File: src/rtl/bus_copy_pkg.sv
// rtl/bus_copy_pkg.sv - shared types and constants for the bus copy master
package bus_copy_pkg;

    typedef enum logic [1:0] {
        IDLE,
        RUN,
        DONE
    } state_t;

    localparam logic [3:0]  BE_FULL   = 4'hF;
    localparam logic [31:0] ADDR_STEP = 32'd4;

endpackage

File: src/rtl/copy_fifo.sv
// rtl/copy_fifo.sv - small synchronous FIFO holding read data awaiting write-back
module copy_fifo #(
    parameter int WIDTH = 32,
    parameter int DEPTH = 4
) (
    input  logic                       clk_i,
    input  logic                       rst_i,
    input  logic                       push,
    input  logic [WIDTH-1:0]           din,
    input  logic                       pop,
    output logic [WIDTH-1:0]           dout,
    output logic                       full,
    output logic                       empty,
    output logic [$clog2(DEPTH+1)-1:0] count
);

    localparam int AW = $clog2(DEPTH);
    localparam int CW = $clog2(DEPTH + 1);

    logic [WIDTH-1:0] mem [DEPTH];
    logic [AW-1:0]    wr_ptr;
    logic [AW-1:0]    rd_ptr;
    logic             do_push;
    logic             do_pop;

    // A push into a full FIFO is only taken when the head leaves in the same cycle.
    assign do_push = push && (!full || pop);
    assign do_pop  = pop && !empty;

    always_ff @(posedge clk_i) begin
        if (rst_i) begin
            wr_ptr <= '0;
            rd_ptr <= '0;
            count  <= '0;
        end else begin
            if (do_push) begin
                mem[wr_ptr] <= din;
                wr_ptr      <= wr_ptr + 1'b1;
            end
            if (do_pop) begin
                rd_ptr <= rd_ptr + 1'b1;
            end
            count <= count + CW'(do_push) - CW'(do_pop);
        end
    end

    assign dout  = mem[rd_ptr];
    assign full  = (count == CW'(DEPTH));
    assign empty = (count == '0);

endmodule

File: src/rtl/bus_copy_master.sv
// rtl/bus_copy_master.sv - word copy initiator overlapping buffered reads and writes on one bus
module bus_copy_master
    import bus_copy_pkg::*;
#(
    parameter int FIFO_DEPTH = 4,
    parameter int LEN_W      = 16
) (
    input  logic             clk_i,
    input  logic             rst_i,
    input  logic             start_i,
    input  logic [31:0]      src_addr_bi,
    input  logic [31:0]      dst_addr_bi,
    input  logic [LEN_W-1:0] len_bi,
    output logic             busy_o,
    output logic             done_o,
    output logic             bus_req_o,
    output logic             bus_we_o,
    output logic [31:0]      bus_addr_bo,
    output logic [3:0]       bus_be_bo,
    output logic [31:0]      bus_wdata_bo,
    input  logic             bus_ack_i,
    input  logic             bus_resp_i,
    input  logic [31:0]      bus_rdata_bi
);

    localparam int CW = $clog2(FIFO_DEPTH + 1);

    state_t           state, state_n;
    logic [31:0]      rd_addr, rd_addr_n, wr_addr, wr_addr_n;
    logic [LEN_W-1:0] rd_left, rd_left_n, wr_left, wr_left_n;
    logic [CW-1:0]    outstanding, outstanding_n;
    logic [CW-1:0]    fifo_count, cnt_n;
    logic             req_q, req_n, we_q, we_n;
    logic [31:0]      addr_q, addr_n;
    logic             rd_acc, wr_acc, resp_ok, credit_ok;
    logic [31:0]      fifo_dout;
    logic             fifo_full, fifo_empty;
    logic             unused_bits;

    assign rd_acc  = req_q && bus_ack_i && !we_q;
    assign wr_acc  = req_q && bus_ack_i && we_q;
    // A response with nothing in flight is a leftover from before a reset.
    assign resp_ok = bus_resp_i && (outstanding != '0);

    copy_fifo #(
        .WIDTH (32),
        .DEPTH (FIFO_DEPTH)
    ) u_fifo (
        .clk_i (clk_i),
        .rst_i (rst_i),
        .push  (resp_ok),
        .din   (bus_rdata_bi),
        .pop   (wr_acc),
        .dout  (fifo_dout),
        .full  (fifo_full),
        .empty (fifo_empty),
        .count (fifo_count)
    );

    always_comb begin
        state_n       = state;
        rd_addr_n     = rd_addr;
        wr_addr_n     = wr_addr;
        rd_left_n     = rd_left;
        wr_left_n     = wr_left;
        req_n         = req_q;
        we_n          = we_q;
        addr_n        = addr_q;
        cnt_n         = fifo_count + CW'(resp_ok) - CW'(wr_acc);
        outstanding_n = outstanding + CW'(rd_acc) - CW'(resp_ok);
        credit_ok     = ({1'b0, cnt_n} + {1'b0, outstanding_n}) < (CW + 1)'(FIFO_DEPTH);

        case (state)
            IDLE: begin
                if (start_i) begin
                    state_n   = RUN;
                    rd_addr_n = {src_addr_bi[31:2], 2'b00};
                    wr_addr_n = {dst_addr_bi[31:2], 2'b00};
                    rd_left_n = len_bi;
                    wr_left_n = len_bi;
                end
            end
            RUN: begin
                if (rd_acc) begin
                    rd_addr_n = rd_addr + ADDR_STEP;
                    rd_left_n = rd_left - 1'b1;
                end
                if (wr_acc) begin
                    wr_addr_n = wr_addr + ADDR_STEP;
                    wr_left_n = wr_left - 1'b1;
                end
                // Decisions use post-cycle counts so a new request can follow an ack without a bubble.
                if (wr_left_n == '0) begin
                    state_n = DONE;
                    req_n   = 1'b0;
                    we_n    = 1'b0;
                    addr_n  = '0;
                end else if (!req_q || bus_ack_i) begin
                    if (cnt_n != '0) begin
                        req_n  = 1'b1;
                        we_n   = 1'b1;
                        addr_n = wr_addr_n;
                    end else if (rd_left_n != '0 && credit_ok) begin
                        req_n  = 1'b1;
                        we_n   = 1'b0;
                        addr_n = rd_addr_n;
                    end else begin
                        req_n  = 1'b0;
                        we_n   = 1'b0;
                        addr_n = '0;
                    end
                end
            end
            DONE: begin
                state_n = IDLE;
            end
            default: begin
                state_n = IDLE;
            end
        endcase
    end

    always_ff @(posedge clk_i) begin
        if (rst_i) begin
            state       <= IDLE;
            rd_addr     <= '0;
            wr_addr     <= '0;
            rd_left     <= '0;
            wr_left     <= '0;
            outstanding <= '0;
            req_q       <= 1'b0;
            we_q        <= 1'b0;
            addr_q      <= '0;
        end else begin
            state       <= state_n;
            rd_addr     <= rd_addr_n;
            wr_addr     <= wr_addr_n;
            rd_left     <= rd_left_n;
            wr_left     <= wr_left_n;
            outstanding <= outstanding_n;
            req_q       <= req_n;
            we_q        <= we_n;
            addr_q      <= addr_n;
        end
    end

    assign busy_o       = (state == RUN);
    assign done_o       = (state == DONE);
    assign bus_req_o    = req_q;
    assign bus_we_o     = we_q;
    assign bus_addr_bo  = addr_q;
    assign bus_be_bo    = req_q ? BE_FULL : 4'h0;
    assign bus_wdata_bo = we_q ? fifo_dout : 32'h0;

    assign unused_bits = ^{src_addr_bi[1:0], dst_addr_bi[1:0], fifo_full, fifo_empty};

endmodule

File: config.mk
export PLATFORM = ihp-sg13g2
export DESIGN_NAME = bus_copy_master
export DESIGN_NICKNAME = d
export VERILOG_FILES = /design/src/rtl/bus_copy_pkg.sv /design/src/rtl/copy_fifo.sv /design/src/rtl/bus_copy_master.sv
export SDC_FILE = /design/constraint.sdc
export NUM_CORES = 1
export LEC_CHECK = 0
export BUFFER_PORTS_ARGS = -buffer_cell sg13g2_buf_2
export CAP_MARGIN = 20
export CELL_PAD_IN_SITES_DETAIL_PLACEMENT = 1
export CELL_PAD_IN_SITES_GLOBAL_PLACEMENT = 1
export CORE_MARGIN = 18
export CORE_UTILIZATION = 50
export CTS_CLUSTER_DIAMETER = 30
export CTS_CLUSTER_SIZE = 8
export DETAILED_ROUTE_END_ITERATION = 8
export HOLD_SLACK_MARGIN = 0.02
export PLACE_DENSITY = 0.95
export SYNTH_ARGS = -nofsm -noshare
export SYNTH_HDL_FRONTEND = slang
export SYNTH_SLANG_ARGS = --single-unit
File: constraint.sdc
create_clock -name clk_i -period 2.97 [get_ports clk_i]
set_clock_uncertainty 0.05 [all_clocks]
set_input_delay 0.1485 -clock clk_i [delete_from_list [all_inputs] [get_ports clk_i]]
set_output_delay 0.1485 -clock clk_i [all_outputs]
set_load 0.01 [all_outputs]
# Word level (Yosys, flattened, before mapping)
# Memory sizes are Yosys's and may differ from the RTL's. A register that Yosys moved wholly into a read port is not among the register bits.
# Index checks and enable logic that the tools add are counted.
# totals
mem_count	1
inputBits	117
output_inout_bits	72
word_cells	90
ff_bits	142
ram_bits	128
# classes
add_sub_neg	13
eq_ne	5
muxes	34
n_reduce_logical	24
order_cmp	1
# mem_list
memory	words	width	rd	rd_ports_with_merged_regs	wr	line	source
u_fifo.mem	4	32	1	1	1	copy_fifo.sv:20	logic [WIDTH-1:0] mem [DEPTH];
# ops
operator	count
32-bit two-way mux	9
32-bit one-hot mux with 2 select lines	2
16-bit two-way mux	5
32-bit by 3-bit adder with 32-bit output (second input constant)	2
16-bit one-hot mux with 2 select lines	2
16-bit by 1-bit subtractor with 16-bit output (second input constant)	2
16-bit logical NOT	1
16-bit nonzero test	1
1-bit two-way mux	10
3-bit by 1-bit adder with 3-bit output	3
3-bit by 1-bit subtractor with 3-bit output	3
2-bit two-way mux	4
1-bit logical AND	7
2-bit AND reduction	3
3-bit nonzero test	2
2-bit by 1-bit adder with 2-bit output (second input constant)	2
3-bit by 3-bit adder with 4-bit output	1
1-bit logical NOT	4
4-bit by 3-bit < comparator with 1-bit output (second input constant)	1
4-bit two-way mux	1
2-bit one-hot mux with 2 select lines	1
2-bit nonzero test	2
3-bit == test (second input constant)	1
3-bit logical NOT	1
6 further kinds	7

# Longest topological paths before layout
# Gate-level depths: netlist of the first run.
# logic_depth
word_depth	11
depth_mapped	12
ltp_nobuf	7

# Modules after synthesis
# From an unflattened synthesis of the first run, not the netlist that was laid out.
# unflattened
cells_unflattened	1442
area_unflattened_um2	26542.3
# by_module_without_submodules
mod	area_per_inst_um2	seq_area_each_um2	n_inst	cells_each
bus_copy_master	15398.2	6319.6	1	1069
copy_fifo	11144.0	6711.5	1	373

# Worst setup path before layout of the first run
# Ideal clock, no wire load.
# synth_timing
path_kind	reg-to-reg
startpoint	reg req_q (netlist: bus_req_o)
endpoint	reg rd_addr[31]
required_ps	2800
path_stages_with_launch	10
path_slack_ps	1385
setup_ps	120
arrival_ps	1414
n_path_buf	3
period_less_slack_ps	1585
path_cell_list	dfrbpq_1 > buf_4 > nand3b_1 > buf_4 > buf_4 > or4_1 > nor4_2 > a21oi_1 > o21ai_1 > and4_1
# synth_between
elab_chain_len	4
# synth_lines
item	line	source
start: declaration	bus_copy_master.sv:33	logic req_q, req_n, we_q, we_n;
start signal: assignment	bus_copy_master.sv:141	req_q <= req_n;
1-bit logical AND (2 in a row)	bus_copy_master.sv:40	assign rd_acc = req_q && bus_ack_i && !we_q;
32-bit two-way mux	bus_copy_master.sv:84	if (rd_acc) begin
32-bit one-hot mux with 2 select lines	bus_copy_master.sv:73	case (state)
end signal: assignment	bus_copy_master.sv:136	rd_addr <= rd_addr_n;
end: declaration	bus_copy_master.sv:29	logic [31:0] rd_addr, rd_addr_n, wr_addr, wr_addr_n;
# No other way between the ends.
# A chain may end at the register's enable or synchronous reset.

# Worst setup path in the final report of the first run
# layout_timing
startpoint	reg we_q (netlist: bus_we_o)
endpoint	reg addr_q[8] (netlist: bus_addr_bo[8])
# layout_between
elab_chain_len	11
elab_cells_between_ends	24
classes_between	add/sub (4); order compare (1); mux (10); reduce/logical (9)
# layout_lines
item	line	source
start: declaration	bus_copy_master.sv:33	
start signal: assignment	bus_copy_master.sv:142	we_q <= we_n;
1-bit logical NOT	bus_copy_master.sv:40	
1-bit logical AND	bus_copy_master.sv:40	
3-bit by 1-bit adder with 3-bit output	bus_copy_master.sv:70	outstanding_n = outstanding + CW'(rd_acc) - CW'(resp_ok);
3-bit by 1-bit subtractor with 3-bit output	bus_copy_master.sv:70	
3-bit by 3-bit adder with 4-bit output	bus_copy_master.sv:71	credit_ok = ({1'b0, cnt_n} + {1'b0, outstanding_n}) < (CW + 1)'(FIFO_DEPTH);
4-bit by 3-bit < comparator with 1-bit output	bus_copy_master.sv:71	
1-bit logical AND	bus_copy_master.sv:103	end else if (rd_left_n != '0 && credit_ok) begin
32-bit two-way mux	bus_copy_master.sv:103	
32-bit two-way mux	bus_copy_master.sv:99	if (cnt_n != '0) begin
32-bit two-way mux	bus_copy_master.sv:98	end else if (!req_q || bus_ack_i) begin
32-bit two-way mux	bus_copy_master.sv:93	if (wr_left_n == '0) begin
end signal: assignment	bus_copy_master.sv:143	addr_q <= addr_n;
end: declaration	bus_copy_master.sv:34	logic [31:0] addr_q, addr_n;
# Several ways; a longest one is shown, not always the timed one. The select of a mux whose other input is x is not followed.

==> results of run 1 <==
## flip-flops by register name, summed over array words and instances, names as in the netlist, named ones only
name	cells
outstanding	3
u_fifo.count	3
rd_addr	30
u_fifo.wr_ptr	2
bus_req_o	1
bus_addr_bo	30
u_fifo.mem	128
state	2
u_fifo.rd_ptr	2
rd_left	16
wr_addr	30
wr_left	16
bus_we_o	1
## cell families (layout without fill, tap and decap cells)
kind of cell / after synthesis / in the layout / share of synthesized area
and+or+nand+nor: 459 / 459 / 0.161
xor gates and xnor gates: 66 / 66 / 0.0359
muxes: 162 / 162 / 0.134
other: 2 / 268 / 0.000544
AOI/OAI and AO/OA: 309 / 309 / 0.121
DFF: 266 / 266 / 0.488
buffers and inverters: 196 / 599 / 0.0596
## metal layers
| metal | routed length (um) | GRT usage | vias up | part of all wire |
|---|---|---|---|---|
| Metal5 | 309 | 0.000858 | - | 0.0031 |
| Metal4 | 11800 | 0.0339 | 25 | 0.12 |
| Metal3 | 35700 | 0.222 | 1311 | 0.36 |
| Metal2 | 50400 | 0.479 | 8043 | 0.51 |
| Metal1 | - | - | 6531 | - |
## worst max-delay path, cell delays in order (launching register included)
cell and delay (ps):
dfrbpq_1 240, buf_1 230, and3_1 280, nor3_2 260, nand4_1 420, a21oi_2 290, nand3_1 310, buf_1 290
o21ai_1 230
## cell type report
class                   instances  area [um^2]  share of cell area
multi-input cells             996        12100               0.330
clock inverters                42          287             0.00786
flip-flops and latches        266        13000               0.357
clock buffers                 110         4710               0.129
inverters                      36          196             0.00537
repair buffers                411         4260               0.117
tie cells                     268         1950              0.0533
## cell usage in the layout, fill, tap and decap left out, drive strengths merged
master,instances
and4,18
nor4,35
tiehi,266
tielo,2
nor2,117
o21ai,117
nand3,31
xnor2,39
mux2,130
nand2b,10
nand2,70
dlygate4sd3,104
or4,9
nor3,55
nor2b,3
a22oi,60
or2,6
or3,7
dfrbpq,266
nand4,22
a21o,18
inv,78
buf,417
and3,16
and2,54
a21oi,71
mux4,32
nand3b,6
xor2,27
a221oi,43
## power groups by stage
stage | Clock, uW | Sequential [uW] | Combinational [uW]
2_1_floorplan | 0 | 5430 | 704
5_1_grt | 7270 | 5540 | 1290
6_report | 7150 | 5530 | 1220
4_1_cts | 6970 | 5500 | 1120
3_5_place_dp | 0 | 5510 | 967
3_3_place_gp | 0 | 5480 | 918
## per-stage QoR
| stage | util | setup WS (ps) | hold slack, ps | std cells | instance area [um^2] |
|---|---|---|---|---|---|
| finish | 0.698 | 170 | 38.0 | 2129 | 36500 |
| detailed placement | 0.570 | 635 | 260 | 1873 | 29800 |
| global placement | 0.570 | 758 | 237 | 1873 | 29800 |
| floorplan | - | 1390 | 218 | 1726 | 28600 |
| CTS | 0.698 | 363 | 21.9 | 2127 | 36400 |
| global route | 0.698 | 99.7 | 33.2 | 2129 | 36500 |
## worst paths after layout
check,from,end,slack [ps],cells past startpoint
setup / recovery,bus_we_o,bus_addr_bo[8],170,8
hold / removal,src_addr_bi[5],rd_addr[5],40,4
setup reg to reg,bus_we_o,bus_addr_bo[8],170,8
hold reg to reg,u_fifo.mem[1][14],u_fifo.mem[1][14],270,1
==> summary.txt, run 1 <==
Run status
  • Outcome: finished with violations
  • Failing checks: max-fanout violations

Detailed routing
  • Initial DRC count: 1811
  • Vias: approximately 16000
  • DR WL/cell: approximately 46 um
  • Vias per cell: ~7.5
  • Final ANT Viol Nets: 0
  • TritonRoute pass-1 iters: 5
  • DRC viols: 0
  • WL final: 98.2 mm

Clock network
  • Post-CTS Setup Repair Bufs: 0
  • CTS Buf Count: 94
  • CTS tree: done
  • Worst-path clk slew: 20 ps
  • Longest Clk Path Bufs: 3
  • Clock Latency Late Sink: 420 ps
  • Post-CTS Resized: 0
  • Root Buffer: buf_8
  • Clock sink total: between 200 and 300
  • # hold bufs at CTS: 102
  • H-tree depth: 4

Pwr
  • Switch share: 0.212
  • Internal power: around 11000 uW
  • Pwr dens: ~380 nW/um^2
  • Reg power frac: 0.398
  • Net Sw Power: 2940 uW
  • Pleak: 1.05 uW
  • Worst IR Drop VDD: 5710 uV
  • Power, Total: about 14000 uW
  • Combinational share of power: 0.088
  • Clock power frac: 0.515

Min path
  • Hold Path Class: in2reg

Worst setup path
  • Worst Path Arrival: 2980 ps
  • Worst Path Required: approximately 3200 ps
  • Critical Path Source Type: register
  • Crit end category: register
  • Max FO, Critical Path: 8
  • Crit Path Class: reg2reg

Timing
  • Setup violators final: 0
  • Min Clock Period, post-route: 2800 ps
  • Max-fanout violation count: 1
  • F_max: roughly 0.36 GHz
  • Post-route setup TNS: 0 ps
  • Final hold violations: 0
  • Worst-Margin Slew: ~550 ps
  • Final Max Tran Viols: 0
  • RSZ-0062 raised after global routing: false
  • Period utilization: 0.943
  • Relative slew slack: 0.781

Floorplan
  • Row count: 60
  • Initial Util: 0.511
  • Die width: 267 um
  • Tap cells: 0
  • Full die area: 71300 um^2
  • Die height: 267 um
  • CORE AREA: ~52000 um^2
  • IO Pins: 189

GRT
  • Overall routing resource usage: 0.176
  • Grt ovf: 0
  • Largest net degree at the start of global routing: 17
  • Number of global-route vias before repair: ~16000
  • First-pass GRT wire length: 141 mm
  • Initial antenna violation count: 0

Logic synthesis
  • Mapped Area: 26700 um^2
  • Top-count cell post-synth: dfrbpq_1
  • Cell count after synthesis: 1460
  • Top post-synthesis cells by count: dfrbpq_1 (266), mux2_1 (130), o21ai_1 (117), nor2_1 (116), buf_1 (111)
  • Register area share after synthesis: 0.488
  • Synthesis-stage register bit count: ~270
  • Avg Cell Area, Syn: 18.3 um^2
  • Leading area contributor after synthesis: dfrbpq_1
  • Synth cell types: 38
  • Top cell type's share of synthesized area: 0.488
  • Synth warn: 1
  • Synth area leaders: dfrbpq_1 (49%), mux2_1 (8.8%), mux4_1 (4.6%)
  • Top_reg_cell synth: dfrbpq_1

Place
  • Input/output buffers: 182
  • Hpwl dp: 51.1 mm
  • Final Wtd Congestion: 0.523

Flow run
  • Max-cap violations: 0

Cells and area
  • # fillers: 3043
  • Share of layout cells above drive strength 1: 0.155
  • P&R area growth vs syn: 36.7%
  • Nets: 2190
  • Antenna cells: 0
Power figures use the tool's default switching activity.
==> inputs of run 2 (changes only) <==
- CORE_MARGIN: 18 -> 30
==> summary.txt, run 2 (synthesis gave the netlist of run 1 again) <==
Timing
  • Final hold violations: 0
  • Worst-Margin Slew: 575 ps
  • RSZ-0062 raised after global routing: false
  • Final Max Tran Viols: 0
  • Setup ws final: 187 ps
  • Max-fanout violation count: 1
  • Relative slew slack: 0.771
  • F_max: around 0.36 GHz
  • Setup violators final: 0
  • Post-route setup TNS: 0 ps
  • Period utilization: 0.937
  • Min Clock Period, post-route: approximately 2800 ps

Clock network
  • Longest Clk Path Bufs: 3
  • Clock Latency Late Sink: around 400 ps
  • CTS Buf Count: 97
  • Worst-path clk slew: 20 ps
  • H-tree depth: 4
  • Root Buffer: buf_8
  • Post-CTS Setup Repair Bufs: 0
  • CTS tree: done
  • Clock sink total: 266

Detailed routing
  • Initial DRC count: around 1900
  • Final ANT Viol Nets: 0
  • TritonRoute pass-1 iters: 5
  • Vias per cell: 7.56
  • DR WL/cell: 48.1 um
  • WL Metal4: around 14 mm
  • Wire length on Metal3: 37.1 mm
  • Vias: 16163
  • DRC viols: 0
  • WL final: 103 mm
  • DRT Metal2 WL: 52.1 mm

Cells and area
  • Layout Utilization: 0.688
  • # fillers: 3083
  • Most frequent cells in the layout: dfrbpq_1 (266), tiehi (266), buf_2 (187)
  • Nets: about 2200
  • Share of layout cells above drive strength 1: 0.159
  • Multi-input logic area: 12100 um^2
  • Sequential Area: 13000 um^2
  • Antenna cells: 0
  • Most flops, register: u_fifo.mem
  • Final Non-Filler Cells: 2138
  • P&R area growth vs syn: 36.9%
  • Max reg flops: 128

Pwr
  • Pwr dens: 383 nW/um^2
  • Pleak: 1.10 uW
  • Clock power frac: 0.516
  • Switch share: 0.216
  • Reg power frac: 0.395
  • Combinational share of power: 0.089
  • Power, Total: between 10000 and 15000 uW
  • Worst IR Drop VDD: ~5800 uV
  • Internal power: approximately 11000 uW
  • Net Sw Power: 3020 uW

Run status
  • Failing checks: max-fanout violations
  • Outcome: finished with violations

GRT
  • Overall routing resource usage: 0.156
  • Largest net degree at the start of global routing: 17
  • Number of global-route vias before repair: 15807
  • Initial antenna violation count: 0
  • Grt ovf: 0
  • First-pass GRT wire length: 146 mm

Worst setup path
  • Max FO, Critical Path: 8
  • Reg2reg start: bus_req_o
  • Slowest-stage cell, CP: nand3_1
  • Crit-path cells: buf_1, and3_1, nor3_2, nand4_1, a21oi_2, nand3_1, buf_1, o21ai_1
  • CP dominant cell by count: buf_1
  • Critical Path Source Type: register
  • Worst Setup SP: bus_req_o
  • Crit Path Class: reg2reg
  • Slowest stage delay, CP: 480 ps
  • Reg2reg end: bus_addr_bo[9]
  • Flop-to-flop setup slack: between 150 and 200 ps
  • Worst Path Required: roughly 3200 ps
  • Crit end category: register
  • Worst Path Arrival: 2970 ps
  • Register-to-Register Path Depth: 8

Flow run
  • Max-cap violations: 0

Min path
  • Hold path cells: 5
  • Hold Path Class: in2reg
  • Endpoint, Worst Hold: wr_addr[6]
  • Startpoint of the worst hold path: dst_addr_bi[6]

Place
  • Dpl cells: 1879
  • Input/output buffers: 182
  • Final Wtd Congestion: 0.540
  • Hpwl dp: 53.5 mm
  • Setup WS pre-CTS: about 670 ps

Floorplan
  • Die width: 291 um
  • Die height: between 200 and 300 um
  • Row count: 61
  • Tap cells: 0
  • CORE AREA: between 50000 and 60000 um^2
  • Initial Util: 0.502
  • IO Pins: 189
  • Full die area: 84700 um^2
[run 2: changes by cell type in the layout (fill, tap and decap cells not counted), sizes merged]
cell         delta
buf             +4
dlygate4sd3     -3
inv             +8
[run 2: cell type report]
type / count / area share
Clock buffer: 108 / 0.129
Inverter: 36 / 0.00536
Timing Repair Buffer: 414 / 0.117
Clock inverter: 50 / 0.00944
Multi-Input combinational cell: 996 / 0.330
Sequential cell: 266 / 0.357
Tie cell: 268 / 0.0532
[run 2: routing by layer]
layer   global-route usage  part of all wire  vias up
Metal5                   0            0.0015        -
Metal2               0.415              0.51     8169
Metal1                   -                 -     6551
Metal3               0.195              0.36     1420
Metal4              0.0405              0.13       23
[run 2: worst max-delay path by stage]
| stage | end | slack, ps | depth (start not counted) |
|---|---|---|---|
| after floorplan | rd_addr[31] | 1390 | 9 |
| after global placement | bus_addr_bo[4] | 720 | 8 |
| after detailed placement | bus_addr_bo[12] | 670 | 8 |
| after CTS | bus_addr_bo[9] | 460 | 8 |
| after global routing | bus_addr_bo[9] | 160 | 8 |
| final | bus_addr_bo[9] | 190 | 8 |
[run 2: power groups by stage]
stage,registers (uW),clock network (uW),logic (uW)
global route,5540,7360,1310
finish,5530,7220,1240
detailed placement,5510,0,971
floorplan,5430,0,704
global placement,5480,0,926
CTS,5500,7040,1130
[run 2: critical path, delay by kind of cell (launching register included)]
| family | cells | cell delay [ps] |
|---|---|---|
| buf+inv | 2 | 490 |
| simple gates | 4 | 1320 |
| compound gates | 2 | 520 |
| flops | 1 | 230 |
[run 2: timing repair]
action	4_1_cts	5_1_grt
setup endpoints to repair	0	0
hold endpoints to repair	209	1
resized for setup	0	0
hold buffers	100	1
[run 2: through the flow]
step	hold slack, ps	cell area (um^2)
floorplan	218	28600
global placement	246	29800
detailed placement	256	29800
CTS	26.8	36500
global route	44.2	36500
finish	74.0	36500
==> inputs of run 3 (changes only) <==
- CORE_UTILIZATION: 50 -> 30
- PLACE_DENSITY: 0.95 -> 0.65
==> summary.txt, run 3 (synthesis gave the netlist of run 1 again) <==
Run status
  • Outcome: finished with violations
  • Failing checks: max-fanout violations

Floorplan
  • CORE AREA: 87700 um^2
  • IO Pins: 189
  • Full die area: 128000 um^2
  • Initial Util: 0.304
  • Die height: 358 um
  • Row count: 78
  • Tap cells: 0
  • Die width: around 360 um

Place
  • Final Wtd Congestion: ~0.53
  • Setup WS pre-CTS: slightly below 700 ps
  • Hpwl dp: 54.3 mm
  • Input/output buffers: ~180

Detailed routing
  • WL Metal4: 624 um
  • WL final: ~72 mm
  • Highest metal used: Metal4
  • DR WL/cell: 32.9 um
  • DRT Metal2 WL: 35.5 mm
  • TritonRoute pass-1 iters: 5
  • DRC viols: 0
  • Wire length on Metal3: around 35 mm
  • Vias: around 13000
  • Final ANT Viol Nets: 0
  • Vias per cell: 5.80
  • Initial DRC count: 528

Cells and area
  • Most frequent cells in the layout: dfrbpq_1 (266), tiehi (266), buf_2 (185)
  • Share of layout cells above drive strength 1: 0.168
  • Most flops, register: u_fifo.mem
  • Nets: ~2200
  • Sequential Area: between 10000 and 15000 um^2
  • Max reg flops: approximately 130
  • Multi-input logic area: 12100 um^2
  • # fillers: 5793
  • Antenna cells: 0
  • P&R area growth vs syn: 42.0%
  • Layout Utilization: 0.432

Timing
  • Relative slew slack: 0.780
  • Final Max Tran Viols: 0
  • Setup violators final: 0
  • Max-fanout violation count: 1
  • Min Clock Period, post-route: 2420 ps
  • F_max: slightly above 0.4 GHz
  • RSZ-0062 raised after global routing: false
  • Final hold violations: 0
  • Post-route setup TNS: 0 ps
  • Setup ws final: 553 ps
  • Period utilization: 0.814
  • Worst-Margin Slew: 552 ps

GRT
  • Grt ovf: 0
  • First-pass GRT wire length: 107 mm
  • Initial antenna violation count: 0
  • Number of global-route vias before repair: 13836
  • Overall routing resource usage: 0.0730
  • Largest net degree at the start of global routing: 17

Clock network
  • CTS tree: done
  • Worst-path clk slew: 20 ps
  • CTS Buf Count: 114
  • Clock sink total: 266
  • Root Buffer: buf_16
  • Post-CTS Resized: 0
  • Clock Latency Late Sink: about 340 ps
  • H-tree depth: 4
  • Longest Clk Path Bufs: 3

Worst setup path
  • Crit end category: register
  • Critical Path Source Type: register
  • Crit Path Class: reg2reg
  • Max FO, Critical Path: 8
  • Worst Path Arrival: ~2600 ps
  • Worst Path Required: 3140 ps

Pwr
  • Pleak: 3.23 uW
  • Pwr dens: 402 nW/um^2
  • Worst IR Drop VDD: between 20000 and 25000 uV

Flow run
  • Max-cap violations: 0

Min path
  • Hold Path Class: in2reg
run 3: final cells by class:
type | instances | share of cell area
sequential | 266 | 0.344
clock inverter | 61 | 0.0101
clock buffer | 138 | 0.160
multi-input combinational | 996 | 0.318
timing repair buffer | 410 | 0.111
tie | 268 | 0.0513
inverter | 36 | 0.00517
run 3: path summary, 6_finish.rpt:
check                                     start     endpoint  slack [ps]  depth (start not counted)
worst max-delay path                   state[1]  wr_addr[30]         550                          9
worst min-delay path            src_addr_bi[11]  rd_addr[11]          50                          3
worst max register to register         state[1]  wr_addr[30]         550                          9
worst min register to register       rd_addr[2]   rd_addr[2]         250                          2
run 3: metal layers:
layer,vias to the layer above,global-route usage
Metal4,0,0
Metal3,119,0.131
Metal5,-,0
Metal2,5882,0.164
Metal1,6607,-
run 3: timing repair:
| item | CTS | global route |
|---|---|---|
| setup buffers | 0 | 0 |
| hold buffers | 99 | 1 |
| endpoints found under the hold margin | 205 | 1 |
run 3: power breakdown:
part | switching [uW] | internal (uW)
sequential | 167 | 5310
clock | 2100 | 6560
combinational | 541 | 534
run 3: worst max-delay path, stage by stage, from the launching register on:
cell and delay (ps):
dfrbpq_1 190, buf_1 150, nand2b_1 380, nor2_1 270
buf_1 180, buf_1 230, buf_1 260, a22oi_1 120
a21oi_1 100, dlygate4sd3_1 390
run 3: metrics by stage:
stage | power, uW | cells | instance area, um^2 | hold slack [ps]
after detailed placement | 6480 | 1876 | 29800 | 246
after CTS | 15200 | 2174 | 37900 | 23.0
after global routing | 15600 | 2175 | 37900 | 31.5
final | 15200 | 2175 | 37900 | 46.9
after floorplan | 6140 | 1726 | 28600 | 218
after global placement | 6440 | 1876 | 29800 | 242
